This design was run with a modified .lib file in place of the original IHP SG13G2 PDK's. Gate delays, capacitances and power were changed (see the excerpt below), so these are not the results of the original IHP SG13G2. The PDK's .lef, .gds and wire RC files are unchanged.

==> src/rtl/uart_tx_sched.sv <==
// uart_tx_sched
//   Two-requester byte scheduler in front of a memory-mapped UART register
//   block. After reset it writes the baud prescaler once, then serves byte
//   requests round-robin: poll the control register until tx_empty
//   (bit 1) is set, write the latched byte to the buffer register and
//   acknowledge the requester.
//
//   Optional feature: define UART_TX_SCHED_TIMEOUT_EN to bound the number
//   of control-register polls per byte to TIMEOUT_POLLS; on expiry the byte
//   is dropped and err pulses for its requester instead of ack.
//
// Parameters
//   UART_ADDRESS  base address (baud = base, control = base+1, buffer = base+2)
//   BAUD_INIT     prescaler written to the baud register after reset
//   TIMEOUT_POLLS poll limit per byte (timeout build only)
//
// Ports
//   clk       system clock, rising edge
//   rst       asynchronous active-low reset
//   req[1:0]  per-requester byte request, held until ack
//   data0/1   requester bytes, stable while the matching req is high
//   ack[1:0]  one-cycle pulse: byte of that requester written
//   err[1:0]  one-cycle pulse: byte of that requester dropped on timeout
//   bus_addr  UART register address (holds when strobes are low)
//   bus_dout  UART write data (holds when strobes are low)
//   bus_w_en  UART write strobe
//   bus_r_en  UART read strobe
//   bus_din   UART read data, valid the cycle after bus_r_en
module uart_tx_sched #(
  parameter logic [7:0] UART_ADDRESS  = 8'h00,
  parameter logic [7:0] BAUD_INIT     = 8'd0,
  parameter logic [7:0] TIMEOUT_POLLS = 8'd255
) (
  input  logic       clk,
  input  logic       rst,
  input  logic [1:0] req,
  input  logic [7:0] data0,
  input  logic [7:0] data1,
  output logic [1:0] ack,
  output logic [7:0] bus_addr,
  output logic [7:0] bus_dout,
  output logic       bus_w_en,
  output logic       bus_r_en,
  input  logic [7:0] bus_din,
  output logic [1:0] err
);

  typedef enum logic [2:0] {INIT, IDLE, POLL_RD, POLL_CHK, WRITE} state_t;

  state_t     state;
  logic       sel;         // requester currently being served
  logic       last;        // requester served most recently
  logic       pick;        // arbitration result for this cycle
  logic [7:0] tx_byte_p0;  // byte captured at arbitration

  // Only tx_empty of the control register matters here.
  logic unused_din;
  assign unused_din = ^{bus_din[7:2], bus_din[0]};

`ifdef UART_TX_SCHED_TIMEOUT_EN
  logic [7:0] poll_cnt;    // control-register reads issued for this byte
`else
  logic unused_timeout;
  assign unused_timeout = ^TIMEOUT_POLLS;
  assign err = 2'b00;
`endif

  // Round-robin: a lone request wins outright; with both pending the one
  // not served last wins. last resets to 1 so requester 0 goes first.
  always_comb begin
    pick = req[1];
    if (req == 2'b11) pick = ~last;
  end

  // Arbitration stage: capture the winner's byte so later req/data changes
  // cannot affect the transfer.
  always_ff @(posedge clk) begin
    if (state == IDLE && (|req)) tx_byte_p0 <= pick ? data1 : data0;
  end

  // Outputs are registered alongside the next state so each strobe is high
  // exactly while the FSM sits in the state that owns it.
  always_ff @(posedge clk or negedge rst) begin
    if (!rst) begin
      state    <= INIT;
      ack      <= 2'b00;
      bus_w_en <= 1'b0;
      bus_r_en <= 1'b0;
      bus_addr <= 8'h00;
      bus_dout <= 8'h00;
      sel      <= 1'b0;
      last     <= 1'b1;
`ifdef UART_TX_SCHED_TIMEOUT_EN
      err      <= 2'b00;
      poll_cnt <= 8'h00;
`endif
    end else begin
      ack      <= 2'b00;
      bus_w_en <= 1'b0;
      bus_r_en <= 1'b0;
`ifdef UART_TX_SCHED_TIMEOUT_EN
      err      <= 2'b00;
`endif
      case (state)
        // INIT spans the reset-release cycle plus the baud-write cycle;
        // bus_w_en itself marks that the write has been issued.
        INIT: begin
          if (!bus_w_en) begin
            bus_w_en <= 1'b1;
            bus_addr <= UART_ADDRESS;
            bus_dout <= BAUD_INIT;
          end else begin
            state <= IDLE;
          end
        end
        IDLE: begin
          if (|req) begin
            sel      <= pick;
            state    <= POLL_RD;
            bus_r_en <= 1'b1;
            bus_addr <= UART_ADDRESS + 8'd1;
`ifdef UART_TX_SCHED_TIMEOUT_EN
            poll_cnt <= 8'd1;
`endif
          end
        end
        POLL_RD: begin
          state <= POLL_CHK;
        end
        POLL_CHK: begin
          if (bus_din[1]) begin
            state    <= WRITE;
            bus_w_en <= 1'b1;
            bus_addr <= UART_ADDRESS + 8'd2;
            bus_dout <= tx_byte_p0;
            ack      <= sel ? 2'b10 : 2'b01;
`ifdef UART_TX_SCHED_TIMEOUT_EN
          end else if (poll_cnt >= TIMEOUT_POLLS) begin
            // Give up: the WRITE slot carries err instead of a write.
            state <= WRITE;
            err   <= sel ? 2'b10 : 2'b01;
`endif
          end else begin
            state    <= POLL_RD;
            bus_r_en <= 1'b1;
            bus_addr <= UART_ADDRESS + 8'd1;
`ifdef UART_TX_SCHED_TIMEOUT_EN
            poll_cnt <= poll_cnt + 8'd1;
`endif
          end
        end
        WRITE: begin
          last  <= sel;
          state <= IDLE;
        end
        default: state <= INIT;
      endcase
    end
  end

endmodule

==> config.mk <==
export PLATFORM = ihp-sg13g2
export DESIGN_NAME = uart_tx_sched
export DESIGN_NICKNAME = d
export VERILOG_FILES = /design/src/rtl/uart_tx_sched.sv
export SDC_FILE = /design/constraint.sdc
export NUM_CORES = 1
export LEC_CHECK = 0
export ABC_CLOCK_PERIOD_IN_PS = 1200
export BUFFER_PORTS_ARGS = -buffer_cell sg13g2_buf_2
export CORE_MARGIN = 30
export CORE_UTILIZATION = 39
export DETAILED_ROUTE_END_ITERATION = 12
export LIB_FILES = /design/modified/sg13g2_stdcell_typ_1p20V_25C.lib
export PLACE_DENSITY = 0.65
export SYNTH_ARGS = -nofsm -noshare
export SYNTH_HDL_FRONTEND = slang
export SYNTH_SLANG_ARGS = --single-unit
==> constraint.sdc <==
create_clock -name clk -period 1.2 [get_ports clk]
set_input_delay 0.06 -clock clk [delete_from_list [all_inputs] [get_ports clk]]
set_output_delay 0.06 -clock clk [all_outputs]
set_load 0.02 [all_outputs]
==> ihp-sg13g2_excerpts/config.mk <==
# From ihp-sg13g2/config.mk (excerpt)
# A value set with ?= is a default, which the design's own settings replace.
export DONT_USE_CELLS += \
sg13g2_lgcp_1 \
sg13g2_sighold \
sg13g2_slgcp_1 \
sg13g2_dfrbp_2
export CORE_MARGIN ?= 17.5
export PLACE_DENSITY ?= 0.65
export MIN_ROUTING_LAYER    ?= Metal2
export MAX_ROUTING_LAYER    ?= Metal5
==> ihp-sg13g2_excerpts/tech.lef <==
# From ihp-sg13g2/lef/sg13g2_tech.lef (excerpt)
LAYER Metal2
  TYPE ROUTING ;
  DIRECTION VERTICAL ;
  PITCH 0.48 ;
  WIDTH 0.20 ;
END Metal2
LAYER Metal3
  TYPE ROUTING ;
  DIRECTION HORIZONTAL ;
  PITCH 0.42 ;
  WIDTH 0.20 ;
END Metal3
LAYER Metal4
  TYPE ROUTING ;
  DIRECTION VERTICAL ;
  PITCH 0.48 ;
  WIDTH 0.20 ;
END Metal4
LAYER Metal5
  TYPE ROUTING ;
  DIRECTION HORIZONTAL ;
  PITCH 0.42 ;
  WIDTH 0.20 ;
END Metal5
# From ihp-sg13g2/lef/sg13g2_stdcell.lef (excerpt)
SITE CoreSite
  CLASS CORE ;
  SIZE 0.48 BY 3.78 ;
END CoreSite
==> ihp-sg13g2_excerpts/setRC.tcl <==
# From ihp-sg13g2/setRC.tcl (excerpt)
# kohm/um and pF/um, for estimates until the routed wires are extracted.
set_layer_rc -layer Metal2 -resistance 2.53519E-03 -capacitance 1.69121E-04
set_layer_rc -layer Metal3 -resistance 1.54329E-03 -capacitance 1.82832E-04
set_layer_rc -layer Metal4 -resistance 6.31424E-04 -capacitance 1.66454E-04
set_layer_rc -layer Metal5 -resistance 6.84051E-04 -capacitance 8.57431E-05
set_wire_rc -signal -resistance 2.07259E-03 -capacitance 1.73072E-04
set_wire_rc -clock -resistance 2.48603E-03 -capacitance 1.44812E-04
==> ihp-sg13g2_excerpts/modified/cells.lib <==
/* Modified .lib (not the original IHP SG13G2 values) */
/* An excerpt, not the whole library; the values are the modified ones that the flow read. Cells:
   for some kinds of gate, the type with the most total area after synthesis of the first run. It
   also covers part of the worst setup path after synthesis of the first run. Some of that path's
   arcs have their delay table, with only the index points near the path's slews and loads. Where
   several tables fit an arc's edges, the slowest sets its delay; tables that set no delay on this
   path are left out. The other tables are samples, cut to their first index points. Other cells,
   attributes and tables are omitted. */
/* /design/modified/sg13g2_stdcell_typ_1p20V_25C.lib (modified) */
library (sg13g2_stdcell_typ_1p20V_25C) {
  delay_model : table_lookup;
  capacitive_load_unit (1,pf);
  leakage_power_unit : "1pW";
  time_unit : "1ns";
  voltage_unit : "1V";
  input_threshold_pct_fall : 50;
  input_threshold_pct_rise : 50;
  nom_voltage : 1.2;
  output_threshold_pct_fall : 50;
  output_threshold_pct_rise : 50;
  slew_lower_threshold_pct_fall : 20;
  slew_lower_threshold_pct_rise : 20;
  slew_upper_threshold_pct_fall : 80;
  slew_upper_threshold_pct_rise : 80;
  power_lut_template (POWER_7x7ds1) {
    variable_1 : input_transition_time;
    variable_2 : total_output_net_capacitance;
  }
  lu_table_template (TIMING_DELAY_7x7ds1) {
    variable_1 : input_net_transition;
    variable_2 : total_output_net_capacitance;
  }
  power_lut_template (passive_POWER_7x1ds1) {
    variable_1 : input_transition_time;
  }
  cell (sg13g2_a21oi_1) {
    area : 9.072;
    cell_leakage_power : 174.005;
    pin (Y) {
      direction : "output";
      function : "!((A1*A2)+B1)";
      timing () {
        related_pin : "A1";
        timing_sense : negative_unate;
        timing_type : combinational;
        cell_rise (TIMING_DELAY_7x7ds1) {
          index_1 ("0.0186, 0.0966");
          index_2 ("0.001, 0.0234");
          values ( \
            "0.0318989, 0.121518", \
            "0.0494005, 0.14359" \
          );
        }
      }
    }
    pin (A1) {
      direction : "input";
      capacitance : 0.00256183;
      rise_capacitance : 0.00253803;
      fall_capacitance : 0.00258563;
    }
    pin (A2) {
      direction : "input";
      capacitance : 0.00259207;
      rise_capacitance : 0.00263145;
      fall_capacitance : 0.00255269;
    }
    pin (B1) {
      direction : "input";
      capacitance : 0.00244655;
      rise_capacitance : 0.00250648;
      fall_capacitance : 0.00238662;
    }
  }
  cell (sg13g2_and2_1) {
    area : 9.072;
    cell_leakage_power : 279.348;
    pin (X) {
      direction : "output";
      function : "(A*B)";
      timing () {
        related_pin : "A";
        timing_sense : positive_unate;
        timing_type : combinational;
        cell_rise (TIMING_DELAY_7x7ds1) {
          index_1 ("0.0186, 0.0966, 0.174");
          index_2 ("0.001, 0.0234");
          values ( \
            "0.0563529, 0.11482", \
            "0.0837141, 0.143008", \
            "0.101669, 0.161666" \
          );
        }
      }
      internal_power () {
        related_pin : "B";
        rise_power (POWER_7x7ds1) {
          index_1 ("0.0186, 0.0966");
          index_2 ("0.001, 0.0234, 0.039");
          values ( \
            "0.00627756, 0.00660088, 0.00660277", \
            "0.00607951, 0.00636894, 0.00644633" \
          );
        }
      }
    }
    pin (A) {
      direction : "input";
      capacitance : 0.00221203;
      rise_capacitance : 0.0022136;
      fall_capacitance : 0.00221044;
    }
    pin (B) {
      direction : "input";
      capacitance : 0.00220642;
      rise_capacitance : 0.00225286;
      fall_capacitance : 0.00215998;
    }
  }
  cell (sg13g2_buf_1) {
    area : 7.2576;
    cell_leakage_power : 223.944;
    pin (X) {
      direction : "output";
      function : "A";
      timing () {
        related_pin : "A";
        timing_sense : positive_unate;
        timing_type : combinational;
        cell_rise (TIMING_DELAY_7x7ds1) {
          index_1 ("0.0186, 0.0966");
          index_2 ("0.001, 0.0234, 0.039");
          values ( \
            "0.0392637, 0.0910989, 0.125524", \
            "0.0655497, 0.11789, 0.152371" \
          );
        }
      }
    }
    pin (A) {
      direction : "input";
      capacitance : 0.00228602;
      rise_capacitance : 0.00231566;
      fall_capacitance : 0.00225639;
    }
  }
  cell (sg13g2_dfrbpq_1) {
    area : 48.9888;
    cell_leakage_power : 929.139;
    pin (Q) {
      direction : "output";
      function : "IQ";
      timing () {
        related_pin : "CLK";
        timing_sense : non_unate;
        timing_type : rising_edge;
        cell_rise (TIMING_DELAY_7x7ds1) {
          index_1 ("0.0186, 0.0966, 0.174");
          index_2 ("0.001, 0.0234");
          values ( \
            "0.117234, 0.166167", \
            "0.145412, 0.194776", \
            "0.164664, 0.213938" \
          );
        }
      }
    }
    pin (CLK) {
      direction : "input";
      capacitance : 0.00229883;
      rise_capacitance : 0.00246456;
      fall_capacitance : 0.00210549;
      internal_power () {
        rise_power (passive_POWER_7x1ds1) {
          index_1 ("0.0186, 0.0966, 0.174");
          values ( \
            "0.0138085, 0.0133256, 0.0133586" \
          );
        }
      }
    }
    pin (D) {
      direction : "input";
      capacitance : 0.00117828;
      rise_capacitance : 0.00116991;
      fall_capacitance : 0.00118667;
    }
    pin (RESET_B) {
      direction : "input";
      capacitance : 0.00422193;
      rise_capacitance : 0.00423017;
      fall_capacitance : 0.00421506;
    }
    ff (IQ,IQN) {
      clear : "RESET_B'";
      clocked_on : "CLK";
      next_state : "D";
    }
  }
  cell (sg13g2_inv_1) {
    area : 5.4432;
    cell_leakage_power : 140.497;
    pin (Y) {
      direction : "output";
      function : "!(A)";
      timing () {
        related_pin : "A";
        timing_sense : negative_unate;
        timing_type : combinational;
        cell_fall (TIMING_DELAY_7x7ds1) {
          index_1 ("0.0186, 0.0966");
          index_2 ("0.001, 0.0234");
          values ( \
            "0.0200826, 0.0728697", \
            "0.040081, 0.119028" \
          );
        }
      }
    }
    pin (A) {
      direction : "input";
      capacitance : 0.00332624;
      rise_capacitance : 0.00338627;
      fall_capacitance : 0.00326622;
    }
  }
  cell (sg13g2_mux2_1) {
    area : 18.144;
    cell_leakage_power : 532.092;
    pin (X) {
      direction : "output";
      function : "(!S*A0)+(S*A1)";
      internal_power () {
        related_pin : "S";
        rise_power (POWER_7x7ds1) {
          index_1 ("0.0186, 0.0966, 0.174");
          index_2 ("0.001, 0.0234, 0.039");
          values ( \
            "0.0112552, 0.0117271, 0.0117612", \
            "0.0111419, 0.0115899, 0.0116624", \
            "0.0111032, 0.0114635, 0.0115398" \
          );
        }
      }
    }
    pin (A0) {
      direction : "input";
      capacitance : 0.00291958;
      rise_capacitance : 0.00296416;
      fall_capacitance : 0.00287498;
    }
    pin (A1) {
      direction : "input";
      capacitance : 0.00302884;
      rise_capacitance : 0.00307325;
      fall_capacitance : 0.00298444;
    }
    pin (S) {
      direction : "input";
      capacitance : 0.00530283;
      rise_capacitance : 0.00535142;
      fall_capacitance : 0.00525423;
    }
  }
  cell (sg13g2_mux2_2) {
    area : 19.9584;
    pin (X) {
      direction : "output";
      function : "(!S*A0)+(S*A1)";
      timing () {
        related_pin : "S";
        timing_sense : negative_unate;
        timing_type : combinational;
        when : "(A0 * !A1)";
        cell_fall (TIMING_DELAY_7x7ds1) {
          index_1 ("0.3294, 0.6408, 1.263");
          index_2 ("0.001, 0.0468");
          values ( \
            "0.215834, 0.285009", \
            "0.255191, 0.324236", \
            "0.310221, 0.379815" \
          );
        }
      }
    }
    pin (A0) {
      direction : "input";
      capacitance : 0.00291068;
      rise_capacitance : 0.00295213;
      fall_capacitance : 0.00286923;
    }
    pin (A1) {
      direction : "input";
      capacitance : 0.00301903;
      rise_capacitance : 0.00306062;
      fall_capacitance : 0.00297744;
    }
    pin (S) {
      direction : "input";
      capacitance : 0.00529429;
      rise_capacitance : 0.00534303;
      fall_capacitance : 0.00524554;
    }
  }
  cell (sg13g2_nand2_1) {
    area : 7.2576;
    cell_leakage_power : 110.494;
    pin (Y) {
      direction : "output";
      function : "!(A*B)";
      timing () {
        related_pin : "A";
        timing_sense : negative_unate;
        timing_type : combinational;
        cell_rise (TIMING_DELAY_7x7ds1) {
          index_1 ("0.0186, 0.0966, 0.174");
          index_2 ("0.001, 0.0234");
          values ( \
            "0.0279431, 0.106838", \
            "0.0537579, 0.159301", \
            "0.0666405, 0.200869" \
          );
        }
      }
    }
    pin (A) {
      direction : "input";
      capacitance : 0.00279935;
      rise_capacitance : 0.00283981;
      fall_capacitance : 0.00275889;
    }
    pin (B) {
      direction : "input";
      capacitance : 0.00288878;
      rise_capacitance : 0.00300315;
      fall_capacitance : 0.00277439;
    }
  }
  cell (sg13g2_nor2_1) {
    area : 7.2576;
    cell_leakage_power : 137.653;
    pin (Y) {
      direction : "output";
      function : "!(A+B)";
    }
    pin (A) {
      direction : "input";
      capacitance : 0.00334475;
      rise_capacitance : 0.0033134;
      fall_capacitance : 0.0033761;
    }
    pin (B) {
      direction : "input";
      capacitance : 0.00321097;
      rise_capacitance : 0.00329205;
      fall_capacitance : 0.00312987;
    }
  }
  cell (sg13g2_nor4_2) {
    area : 21.7728;
    pin (Y) {
      direction : "output";
      function : "!(A+B+C+D)";
      timing () {
        related_pin : "C";
        timing_sense : negative_unate;
        timing_type : combinational;
        cell_rise (TIMING_DELAY_7x7ds1) {
          index_1 ("0.0186, 0.0966, 0.174");
          index_2 ("0.001, 0.0468, 0.078, 0.1296");
          values ( \
            "0.0750215, 0.300535, 0.451777, 0.701473", \
            "0.0944353, 0.321956, 0.473656, 0.724247", \
            "0.107486, 0.341872, 0.493768, 0.74459" \
          );
        }
      }
    }
    pin (A) {
      direction : "input";
      capacitance : 0.00633477;
      rise_capacitance : 0.00626159;
      fall_capacitance : 0.00640794;
    }
    pin (B) {
      direction : "input";
      capacitance : 0.00628888;
      rise_capacitance : 0.00626979;
      fall_capacitance : 0.00630795;
    }
    pin (C) {
      direction : "input";
      capacitance : 0.00623927;
      rise_capacitance : 0.00627017;
      fall_capacitance : 0.00620837;
    }
    pin (D) {
      direction : "input";
      capacitance : 0.00608737;
      rise_capacitance : 0.00629055;
      fall_capacitance : 0.00588419;
    }
  }
  cell (sg13g2_o21ai_1) {
    area : 9.072;
    cell_leakage_power : 153.234;
    pin (Y) {
      direction : "output";
      function : "!((A1+A2)*B1)";
      timing () {
        related_pin : "A1";
        timing_sense : negative_unate;
        timing_type : combinational;
        cell_rise (TIMING_DELAY_7x7ds1) {
          index_1 ("0.0186, 0.0966, 0.174");
          index_2 ("0.001, 0.0234, 0.039");
          values ( \
            "0.046789, 0.156539, 0.231689", \
            "0.0667438, 0.179222, 0.25457", \
            "0.0797188, 0.198635, 0.274259" \
          );
        }
      }
    }
    pin (A1) {
      direction : "input";
      capacitance : 0.00340527;
      rise_capacitance : 0.00349882;
      fall_capacitance : 0.00331171;
    }
    pin (A2) {
      direction : "input";
      capacitance : 0.00337401;
      rise_capacitance : 0.00356282;
      fall_capacitance : 0.0031852;
    }
    pin (B1) {
      direction : "input";
      capacitance : 0.00324173;
      rise_capacitance : 0.00333262;
      fall_capacitance : 0.00315084;
    }
  }
  cell (sg13g2_or2_1) {
    area : 9.072;
    cell_leakage_power : 224.045;
    pin (X) {
      direction : "output";
      function : "(A+B)";
      timing () {
        related_pin : "A";
        timing_sense : positive_unate;
        timing_type : combinational;
        cell_rise (TIMING_DELAY_7x7ds1) {
          index_1 ("0.0186, 0.0966, 0.174");
          index_2 ("0.001, 0.0234, 0.039");
          values ( \
            "0.060876, 0.132128, 0.179036", \
            "0.101013, 0.17283, 0.219795", \
            "0.126897, 0.199653, 0.246574" \
          );
        }
      }
    }
    pin (A) {
      direction : "input";
      capacitance : 0.00195031;
      rise_capacitance : 0.00194285;
      fall_capacitance : 0.00195777;
    }
    pin (B) {
      direction : "input";
      capacitance : 0.00181472;
      rise_capacitance : 0.00185568;
      fall_capacitance : 0.00177376;
    }
  }
  cell (sg13g2_tiehi) {
    area : 7.2576;
    cell_leakage_power : 103.358;
    pin (L_HI) {
      direction : "output";
      function : "1";
    }
  }
}
# results with the modified .lib
=== The excerpt's cells in the synthesized netlist of the first run ===
{| class="wikitable"
|+ Cells by type
! cell !! count !! area (um2)
|-
| dfrbpq_1 || 27 || 1322.7
|-
| mux2_1 || 16 || 290.3
|-
| mux2_2 || 8 || 159.7
|-
| and2_1 || 10 || 90.7
|-
| o21ai_1 || 8 || 72.6
|-
| buf_1 || 9 || 65.3
|-
| inv_1 || 7 || 38.1
|-
| a21oi_1 || 4 || 36.3
|-
| nor2_1 || 5 || 36.3
|-
| nand2_1 || 4 || 29.0
|-
| nor4_2 || 1 || 21.8
|-
| or2_1 || 1 || 9.1
|-
| tiehi || 1 || 7.3
|-
| other types (7) || 12 || 137.9
|-
| all cells || 113 || 2317.0
|}

=== Slew, load and delay along the worst setup path after synthesis of the first run ===
OpenSTA, ideal clock, no wires.

* Kind: register -> register
* Clock arrival at the launching flip-flop: 0.0000 ns

{| class="wikitable"
|+ Arcs
! cell !! pins !! edge in and out !! slew at the input (ns) !! fanout !! output load (pF) !! arc delay (ns)
|-
| dfrbpq_1 || CLK to Q || rise to rise || 0.0000 || 7 || 0.0217 || 0.1556
|-
| inv_1 || A to Y || rise to fall || 0.0724 || 2 || 0.0093 || 0.0603
|-
| nor4_2 || C to Y || fall to rise || 0.0448 || 10 || 0.0474 || 0.3109
|-
| mux2_2 || S to X || rise to fall || 0.3681 || 1 || 0.0012 || 0.2210
|}

* Arrival: 0.7478 ns
* Data required time: 1.1085 ns
* Slack: 0.3607 ns

# results with the modified .lib
==> metrics.yaml, run 1 <==
grt:
  grtUsagemetal3: 0.04869
  grt_start_max_net_pins: 9
  global_route.usage.metal4: 0
  grt_antenna_before_repair: 0
  grt-busiest-layer: "Metal2"
  first_global_vias: 869
  gr_util_metal2: 0.07752
  gr_usage_total: 0.03074
  total_overflow_reported_by_the_global_router: 0
  grt_first_pass_wirelength_um: 6199
worst_setup_path:
  worstRegToRegCells: 5
  crit_path_max_fanout: 7
  critical_path_required_ps: 1260
  worst_path_slowest_cell: "sg13g2_a21oi_1"
  crit_path_cell_trace: "nor2_1 > nand2b_1 > a21oi_1 > buf_8 > mux2_1"
  worstReg2RegStart: "state[0]"
  setup.worst_path.class: "reg -> reg"
  worst_path_largest_cell_delay_ps: 190
  cp.arrival_ps: 970
  critPathLaunchType: "flip-flop"
  r2r_end: "bus_dout[4]"
  crit_path_end_kind: "flip-flop"
  r2r_setup_slack_ps: 290
sta:
  grt_setup_unrepaired: "false"
  finalHoldViolations: 0
  worst-slew-pin-transition_ps: 230.5
  timing.final.ws_setup_ps: 286.3
  finalCritPeriodShare: 0.7614
  finalSetupViolCount: 0
  slew_viol_final: 0
  finClkSkew_ps: 1.851
  relSlewSlack: 0.9081
  drv_fanout: 0
  final_min_period_ps: 913.7
  max_freq_mhz: 1094
  tns_ps: 0
floorplan:
  top_level_ports: 50
  floorplan.tapcells: 0
  die_w_um: 137.1
  initial_standard_cell_utilization_of_the_core: 0.3991
  height_of_the_die_um: 137.1
  die_area_sq_mm: 0.01879
  fp.coreArea_sq_mm: 0.005806
  floorplan.rows: 20
placement:
  detailed_place.area_sq_mm: 0.002669
  portBuffers: 34
  preCtsSetupSlack_ps: 299.9
  place_congestion: 0.5158
  dp_cells: 155
  dp_hpwl_um: 3563
power_and_ir_drop:
  ir_worst_vdd_mv: 9.372
  power.density_mw_per_mm2: 1254
  static-leakage-power_nw: 370.2
layout:
  fillerInstances: 347
  area_of_combinational_cells_with_multiple_inputs_sq_um: 811.0
  final_common_cell: "sg13g2_buf_2"
  antennaDiodeCount: 0
  final-seq-area_sq_mm: 0.001323
  syn_to_final_growth_pct: 18.64
  num-nets-final: 190
  layout.cells.most_common_list: "sg13g2_buf_2, sg13g2_dfrbpq_1, sg13g2_mux2_1, sg13g2_and2_1"
  post_route_cells_drive_above_1_share: 0.3230
  fin_cells: 161
  final_area_sq_mm: 0.002749
drt:
  drt.antenna.violating_nets: 0
  drt-initial-drc-count: 31
  postRouteWirelength_um: 4273
  detailedRoute.firstPassIterationCount: 4
  route.detailed.vias_per_inst: 5.000
  drc_errors: 0
  route.vias.total: 805
  wl_per_cell_um: 26.54
logic_synthesis:
  mappedNetlistArea_sq_mm: 0.002317
  netlist-cell-type-count: 20
  postSynthCellCount: 113
  ys_seq_area_frac: 0.5709
  synth_area_per_cell_sq_um: 20.50
  ys.warnings.count: 1
  ys_seq_elements: 27
  ys_dominant_reg_cell: "sg13g2_dfrbpq_1"
run:
  max_cap_viol_count: 0
outcome:
  status: "finished, final reports clean"
clocking:
  post-cts-setup-buffer-count: 0
  clock_sink_count: 27
  htree_num_levels: 2
  clk_pin_slew_worst_paths_ps: 30
  tritoncts.num_buffers: 5
  cts-root-to-sink-buffers: 2
  cts_hold_repair.buffers: 0
  cts_repair_resize_count: 0
  worst_skew_pair.late_latency_ps: 150
  tritoncts: "built"
  cts-root-buf: "sg13g2_buf_4"
hold_path:
  hold_path_class: "in -> async"
how the worst max path moves through the flow:
| stage | startpoint | to | slack (ps) | cells after the start |
|---|---|---|---|---|
| after floorplan | state[0] | tx_byte_p0[0] | 360 | 3 |
| after global placement | state[0] | bus_dout[7] | 300 | 5 |
| after detailed placement | state[0] | bus_dout[4] | 300 | 5 |
| after CTS | state[0] | bus_dout[4] | 280 | 5 |
| after global routing | state[0] | bus_dout[4] | 220 | 5 |
| final | state[0] | bus_dout[4] | 290 | 5 |
layout make-up:
type	instances	area share
Tie cell	16	0.04224
Inverter	7	0.01386
Timing Repair Buffer	41	0.1386
Sequential cell	27	0.4812
Clock buffer	6	0.02904
Multi-Input combinational cell	64	0.2950
Yosys cell counts, drive strengths merged, types with 2 or more instances:
library cell | n | area [sq um]
nand2 | 4 | 29.03
mux2 | 24 | 450.0
nor2b | 2 | 18.14
buf | 13 | 130.6
nand2b | 3 | 27.22
o21ai | 8 | 72.58
nor2 | 5 | 36.29
and2 | 10 | 90.72
a21oi | 4 | 36.29
dfrbpq | 27 | 1323
inv | 7 | 38.10
state kept, by name, summed over array words and instances, names as in the netlist:
name	flops
ack	2
bus_addr	2
bus_dout	8
bus_r_en	1
bus_w_en	1
last	1
sel	1
state	3
tx_byte_p0	8
through the flow:
step / utilization / power [mW] / hold WS [ps]
floorplan: - / 2.924 / 132.8
global placement: 0.4597 / 3.132 / 210.8
detailed placement: 0.4597 / 3.152 / 209.1
CTS: 0.4734 / 3.477 / 75.93
global route: 0.4734 / 3.582 / 74.26
finish: 0.4734 / 3.446 / 77.87
worst max-delay path: cells and delay by family, from the launching register on:
| family | cells | cell delay, ps |
|---|---|---|
| AND/OR/NAND/NOR | 2 | 220 |
| flip-flops | 1 | 170 |
| multiplexers | 1 | 140 |
| AO/OA/AOI/OAI | 1 | 190 |
| buffers and inverters | 1 | 110 |
metal layers:
| metal | vias up | wire length, um |
|---|---|---|
| Metal5 | - | 0 |
| Metal4 | 0 | 31 |
| Metal3 | 2 | 1785 |
| Metal2 | 333 | 2455 |
| Metal1 | 470 | - |
report_power, final:
| part | internal, mW | switching (mW) |
|---|---|---|
| Clock | 0.162 | 0.162 |
| Combinational | 0.555 | 0.381 |
| Sequential | 2.07 | 0.113 |
| Total | 2.79 | 0.655 |
cell families after synthesis:
| group | share of synthesized area |
|---|---|
| flops | 0.5709 |
| simple gates | 0.1042 |
| mux | 0.1942 |
| buf+inv | 0.07283 |
| compound gates | 0.05167 |
| other cells | 0.006265 |
(Power assumes the default switching activity.)
==> run 2, diff against run 1 <==
--- a/config.mk
+++ b/config.mk
@@ -5,13 +5,13 @@
 export SDC_FILE = /design/constraint.sdc
 export NUM_CORES = 1
 export LEC_CHECK = 0
-export ABC_CLOCK_PERIOD_IN_PS = 1200
+export ABC_CLOCK_PERIOD_IN_PS = 800
 export BUFFER_PORTS_ARGS = -buffer_cell sg13g2_buf_2
 export CORE_MARGIN = 30
 export CORE_UTILIZATION = 39
 export DETAILED_ROUTE_END_ITERATION = 12
 export LIB_FILES = /design/modified/sg13g2_stdcell_typ_1p20V_25C.lib
-export PLACE_DENSITY = 0.65
+export PLACE_DENSITY = 0.68
 export SYNTH_ARGS = -nofsm -noshare
 export SYNTH_HDL_FRONTEND = slang
 export SYNTH_SLANG_ARGS = --single-unit
==> constraint.sdc (replaced) <==
create_clock -name clk -period 0.8 [get_ports clk]
set_input_delay 0.04 -clock clk [delete_from_list [all_inputs] [get_ports clk]]
set_output_delay 0.04 -clock clk [all_outputs]
set_load 0.02 [all_outputs]
# results with the modified .lib
==> metrics.yaml, run 2 (synthesis gave the netlist of run 1 again) <==
worst_setup_path:
  worst_path_slowest_cell: "sg13g2_dfrbpq_2"
  crit_path_cell_trace: "buf_1 > nand3_1 > a21oi_2 > buf_2 > mux2_1"
  crit_path_max_fanout: 7
  critPathLaunchType: "flip-flop"
  setup.worst_path.class: "reg -> reg"
  worst_path_largest_cell_delay_ps: 170
  critPathBufInv: 2
  cp.arrival_ps: 820
  critical_path_required_ps: 860
  path_delay_family: "flip-flops"
  crit_path_end_kind: "flip-flop"
floorplan:
  top_level_ports: 50
  floorplan.rows: 20
  die_area_sq_mm: 0.01879
  floorplan.tapcells: 0
  height_of_the_die_um: 137.1
  fp.coreArea_sq_mm: 0.005806
  die_w_um: 137.1
  initial_standard_cell_utilization_of_the_core: 0.3991
sta:
  relSlewSlack: 0.9389
  max_freq_mhz: 1317
  worst-slew-pin-transition_ps: 153.3
  hold_ws_ps: 39.44
  finClkSkew_ps: 4.664
  finalHoldViolations: 0
  slew_viol_final: 0
  finalSetupViolCount: 0
  tns_ps: 0
  grt_setup_unrepaired: "false"
  drv_fanout: 0
  final_min_period_ps: 759.3
  finalCritPeriodShare: 0.9491
  timing.final.ws_setup_ps: 40.72
clocking:
  cts-root-to-sink-buffers: 2
  htree_num_levels: 2
  tritoncts: "built"
  worst_skew_pair.late_latency_ps: 150
  cts-root-buf: "sg13g2_buf_4"
  clk_pin_slew_worst_paths_ps: 40
  cts_hold_repair.buffers: 0
  clock_sink_count: 27
  tritoncts.num_buffers: 5
drt:
  route.vias.total: 840
  wirelength_metal2_um: 2543
  postRouteWirelength_um: 4501
  route.detailed.vias_per_inst: 4.970
  detailroute.wirelength.metal4_um: 91
  drt.antenna.violating_nets: 0
  wl_per_cell_um: 26.63
  detailedRoute.firstPassIterationCount: 4
  metal3_wirelength_from_detailed_routing_um: 1867
  drt-initial-drc-count: 28
  drc_errors: 0
placement:
  preCtsSetupSlack_ps: 0.4651
  dp_hpwl_um: 3761
  detailed_place.area_sq_mm: 0.002703
  place_congestion: 0.5107
  portBuffers: 34
layout:
  final_common_cell: "sg13g2_buf_2"
  final_area_sq_mm: 0.002829
  layout.cells.most_common_list: "sg13g2_buf_2, sg13g2_dfrbpq_1, sg13g2_mux2_1, sg13g2_buf_1, sg13g2_and2_1"
  utilization: 0.4872
  biggestRegsByFlops: "bus_dout: 8 flops, tx_byte_p0: 8 flops, state: 3 flops"
  fillerInstances: 356
  syn_to_final_growth_pct: 22.08
  num-nets-final: 196
  antennaDiodeCount: 0
  post_route_cells_drive_above_1_share: 0.3432
power_and_ir_drop:
  power.density_mw_per_mm2: 1885
  static-leakage-power_nw: 357.7
  ir_worst_vdd_mv: 10.18
run:
  max_cap_viol_count: 0
grt:
  gr_usage_total: 0.03338
  first_global_vias: 929
  total_overflow_reported_by_the_global_router: 0
  grt_first_pass_wirelength_um: 6775
  grt_antenna_before_repair: 0
  grt_start_max_net_pins: 9
outcome:
  status: "finished, final reports clean"
hold_path:
  hold_path_class: "in -> async"
[run 2: cell types whose count changed in the layout (fill, tap and decap cells not counted), sizes merged]
| cell | change |
|---|---|
| buf | +8 |
[run 2: report_power, final]
group / internal, mW / total, mW / switching (mW)
Combinational: 0.896 / 1.49 / 0.594
Sequential: 3.12 / 3.33 / 0.202
Clock: 0.270 / 0.516 / 0.246
[run 2: routing by layer]
metal,vias up,track usage,part of all wire
Metal5,-,0,0
Metal4,0,0.0009454,0.020
Metal3,14,0.05199,0.41
Metal2,343,0.08438,0.56
Metal1,483,-,-
[run 2: worst paths after layout]
path,slack [ps],to,startpoint,cells past startpoint
min reg2reg,230,ack[0],sel,1
max reg2reg,40,bus_dout[2],state[1],5
min in group clk,50,sel,req[1],3
max,40,bus_dout[2],state[1],5
min,40,ack[1],rst,1
max in group asynchronous,570,bus_dout[2],rst,2
[run 2: area by class of cell]
cell class                 instances  area, sq um  share of cell area
sequential                        27         1326              0.4689
multi-input combinational         64        820.1              0.2899
timing repair buffer              47        431.8              0.1527
tie                               16        116.1             0.04105
clock buffer                       8        94.35             0.03335
inverter                           7        39.92             0.01411
[run 2: per-stage QoR]
step / instances / power, mW
6_report: 169 / 5.332
5_1_grt: 169 / 5.555
3_3_place_gp: 160 / 4.702
3_5_place_dp: 160 / 4.762
4_1_cts: 169 / 5.310
2_1_floorplan: 127 / 4.396
[run 2: timing repair]
item | in CTS | in global routing
gates resized for setup | 2 | 4
pin swaps | 0 | 1
setup buffers | 1 | 0
endpoints found under the setup margin | 6 | 7
[run 2: worst reg2reg max path, stage delays in order, from the launching register on]
cell	delay [ps]
sg13g2_dfrbpq_2	170
sg13g2_buf_1	80
sg13g2_nand3_1	130
sg13g2_a21oi_2	90
sg13g2_buf_2	70
sg13g2_mux2_1	130
==> run 3, diff against run 2 <==
--- a/config.mk
+++ b/config.mk
@@ -5,13 +5,13 @@
 export SDC_FILE = /design/constraint.sdc
 export NUM_CORES = 1
 export LEC_CHECK = 0
-export ABC_CLOCK_PERIOD_IN_PS = 800
+export ABC_CLOCK_PERIOD_IN_PS = 900
 export BUFFER_PORTS_ARGS = -buffer_cell sg13g2_buf_2
 export CORE_MARGIN = 30
 export CORE_UTILIZATION = 39
 export DETAILED_ROUTE_END_ITERATION = 12
 export LIB_FILES = /design/modified/sg13g2_stdcell_typ_1p20V_25C.lib
-export PLACE_DENSITY = 0.68
+export PLACE_DENSITY = 0.65
 export SYNTH_ARGS = -nofsm -noshare
 export SYNTH_HDL_FRONTEND = slang
 export SYNTH_SLANG_ARGS = --single-unit
==> constraint.sdc (replaced) <==
create_clock -name clk -period 0.9 [get_ports clk]
set_input_delay 0.045 -clock clk [delete_from_list [all_inputs] [get_ports clk]]
set_output_delay 0.045 -clock clk [all_outputs]
set_load 0.02 [all_outputs]
# results with the modified .lib
==> metrics.yaml, run 3 (synthesis gave the netlist of run 1 again) <==
worst_setup_path:
  r2r_end: "bus_dout[2]"
  critPathLaunchType: "flip-flop"
  critical_path_required_ps: 960
  cp.arrival_ps: 860
  crit_path_max_fanout: 6
  crit_path_end_kind: "flip-flop"
  worstReg2RegStart: "state[1]"
  setup.worst_path.class: "reg -> reg"
  r2r_setup_slack_ps: 100
  worstRegToRegCells: 5
layout:
  utilization: 0.4753
  biggestRegsByFlops: "bus_dout: 8 flops, tx_byte_p0: 8 flops, state: 3 flops"
  layout.cells.most_common_list: "sg13g2_buf_2, sg13g2_dfrbpq_1, sg13g2_mux2_1, sg13g2_and2_1, sg13g2_buf_1"
  final_area_sq_mm: 0.002760
  syn_to_final_growth_pct: 19.11
  antennaDiodeCount: 0
  num-nets-final: 194
  post_route_cells_drive_above_1_share: 0.3030
  final_common_cell: "sg13g2_buf_2"
  fillerInstances: 357
sta:
  finalCritPeriodShare: 0.8925
  tns_ps: 0
  finalSetupViolCount: 0
  relSlewSlack: 0.9441
  max_freq_mhz: 1245
  grt_setup_unrepaired: "false"
  worst-slew-pin-transition_ps: 140.3
  final_min_period_ps: 803.2
  finalHoldViolations: 0
  finClkSkew_ps: 2.090
  slew_viol_final: 0
  drv_fanout: 0
drt:
  detailroute.wirelength.metal4_um: 13
  wl_per_cell_um: 25.88
  metal3_wirelength_from_detailed_routing_um: 1806
  detailedRoute.firstPassIterationCount: 4
  drt-initial-drc-count: 30
  postRouteWirelength_um: 4270
  route.vias.total: 826
  drt.antenna.violating_nets: 0
  wirelength_metal2_um: 2447
  route.detailed.vias_per_inst: 5.006
  drc_errors: 0
floorplan:
  die_w_um: 137.1
  initial_standard_cell_utilization_of_the_core: 0.3991
  floorplan.tapcells: 0
  floorplan.rows: 20
  height_of_the_die_um: 137.1
  top_level_ports: 50
  die_area_sq_mm: 0.01879
  fp.coreArea_sq_mm: 0.005806
placement:
  portBuffers: 34
  place_congestion: 0.5173
  detailed_place.area_sq_mm: 0.002678
  dp_hpwl_um: 3676
clocking:
  tritoncts: "built"
  clk_pin_slew_worst_paths_ps: 30
  tritoncts.num_buffers: 5
  cts-root-buf: "sg13g2_buf_4"
  htree_num_levels: 2
  cts_hold_repair.buffers: 0
  clock_sink_count: 27
  cts-root-to-sink-buffers: 2
  worst_skew_pair.late_latency_ps: 150
power_and_ir_drop:
  power.density_mw_per_mm2: 1652
  ir_worst_vdd_mv: 17.71
  static-leakage-power_nw: 363.4
hold_path:
  hold_path_class: "in -> async"
run:
  max_cap_viol_count: 0
grt:
  total_overflow_reported_by_the_global_router: 0
  grt_start_max_net_pins: 9
  gr_usage_total: 0.03116
  grt_antenna_before_repair: 0
  grt_first_pass_wirelength_um: 6249
  first_global_vias: 901
outcome:
  status: "finished, final reports clean"
[run 3: worst max-delay path by stage]
stage / start / end / slack, ps
3_3_place_gp: state[1] / bus_dout[5] / 60
6_report: state[1] / bus_dout[2] / 100
3_5_place_dp: state[1] / bus_dout[4] / 60
5_1_grt: state[1] / bus_dout[2] / 6
2_1_floorplan: state[0] / tx_byte_p0[0] / 60
4_1_cts: state[1] / bus_dout[4] / 50
[run 3: where the power goes]
| part | total [mW] | switching [mW] | internal [mW] |
|---|---|---|---|
| Combinational | 1.20 | 0.488 | 0.713 |
| Clock | 0.425 | 0.210 | 0.215 |
| Sequential | 2.93 | 0.166 | 2.77 |
| Total | 4.56 | 0.864 | 3.69 |
[run 3: repair_timing]
action	4_1_cts	5_1_grt
setup buffers	0	0
endpoints found under the setup margin	0	5
gates resized for setup	0	1
hold endpoints to repair	0	0
[run 3: per-stage QoR]
| stage | instances | setup slack, ps | hold slack, ps | total power [mW] |
|---|---|---|---|---|
| floorplan | 127 | 60.72 | 117.8 | 3.898 |
| global placement | 159 | 62.55 | 209.2 | 4.139 |
| detailed placement | 159 | 64.22 | 212.3 | 4.176 |
| CTS | 165 | 54.07 | 58.97 | 4.605 |
| global route | 165 | 6.408 | 54.99 | 4.764 |
| finish | 165 | 96.79 | 61.45 | 4.558 |
[run 3: cell type report]
| type | count | area (sq um) | share of cell area |
|---|---|---|---|
| sequential | 27 | 1323 | 0.4793 |
| tie | 16 | 116.1 | 0.04208 |
| timing repair buffer | 45 | 391.9 | 0.1420 |
| inverter | 7 | 38.10 | 0.01381 |
| multi-input combinational | 64 | 811.0 | 0.2939 |
| clock buffer | 6 | 79.83 | 0.02893 |
[run 3: critical path, stage by stage (launching register included)]
cell             delay [ps]
sg13g2_dfrbpq_1         180
sg13g2_nor2_1           100
sg13g2_nand2b_1         100
sg13g2_a21oi_1           80
sg13g2_buf_1            110
sg13g2_mux2_1           150
[run 3: metal layers]
layer	vias to the layer above	part of all wire	GRT usage
Metal5	-	0.00070	0
Metal4	2	0.0030	0
Metal3	6	0.42	0.04906
Metal2	342	0.57	0.07894
Metal1	476	-	-
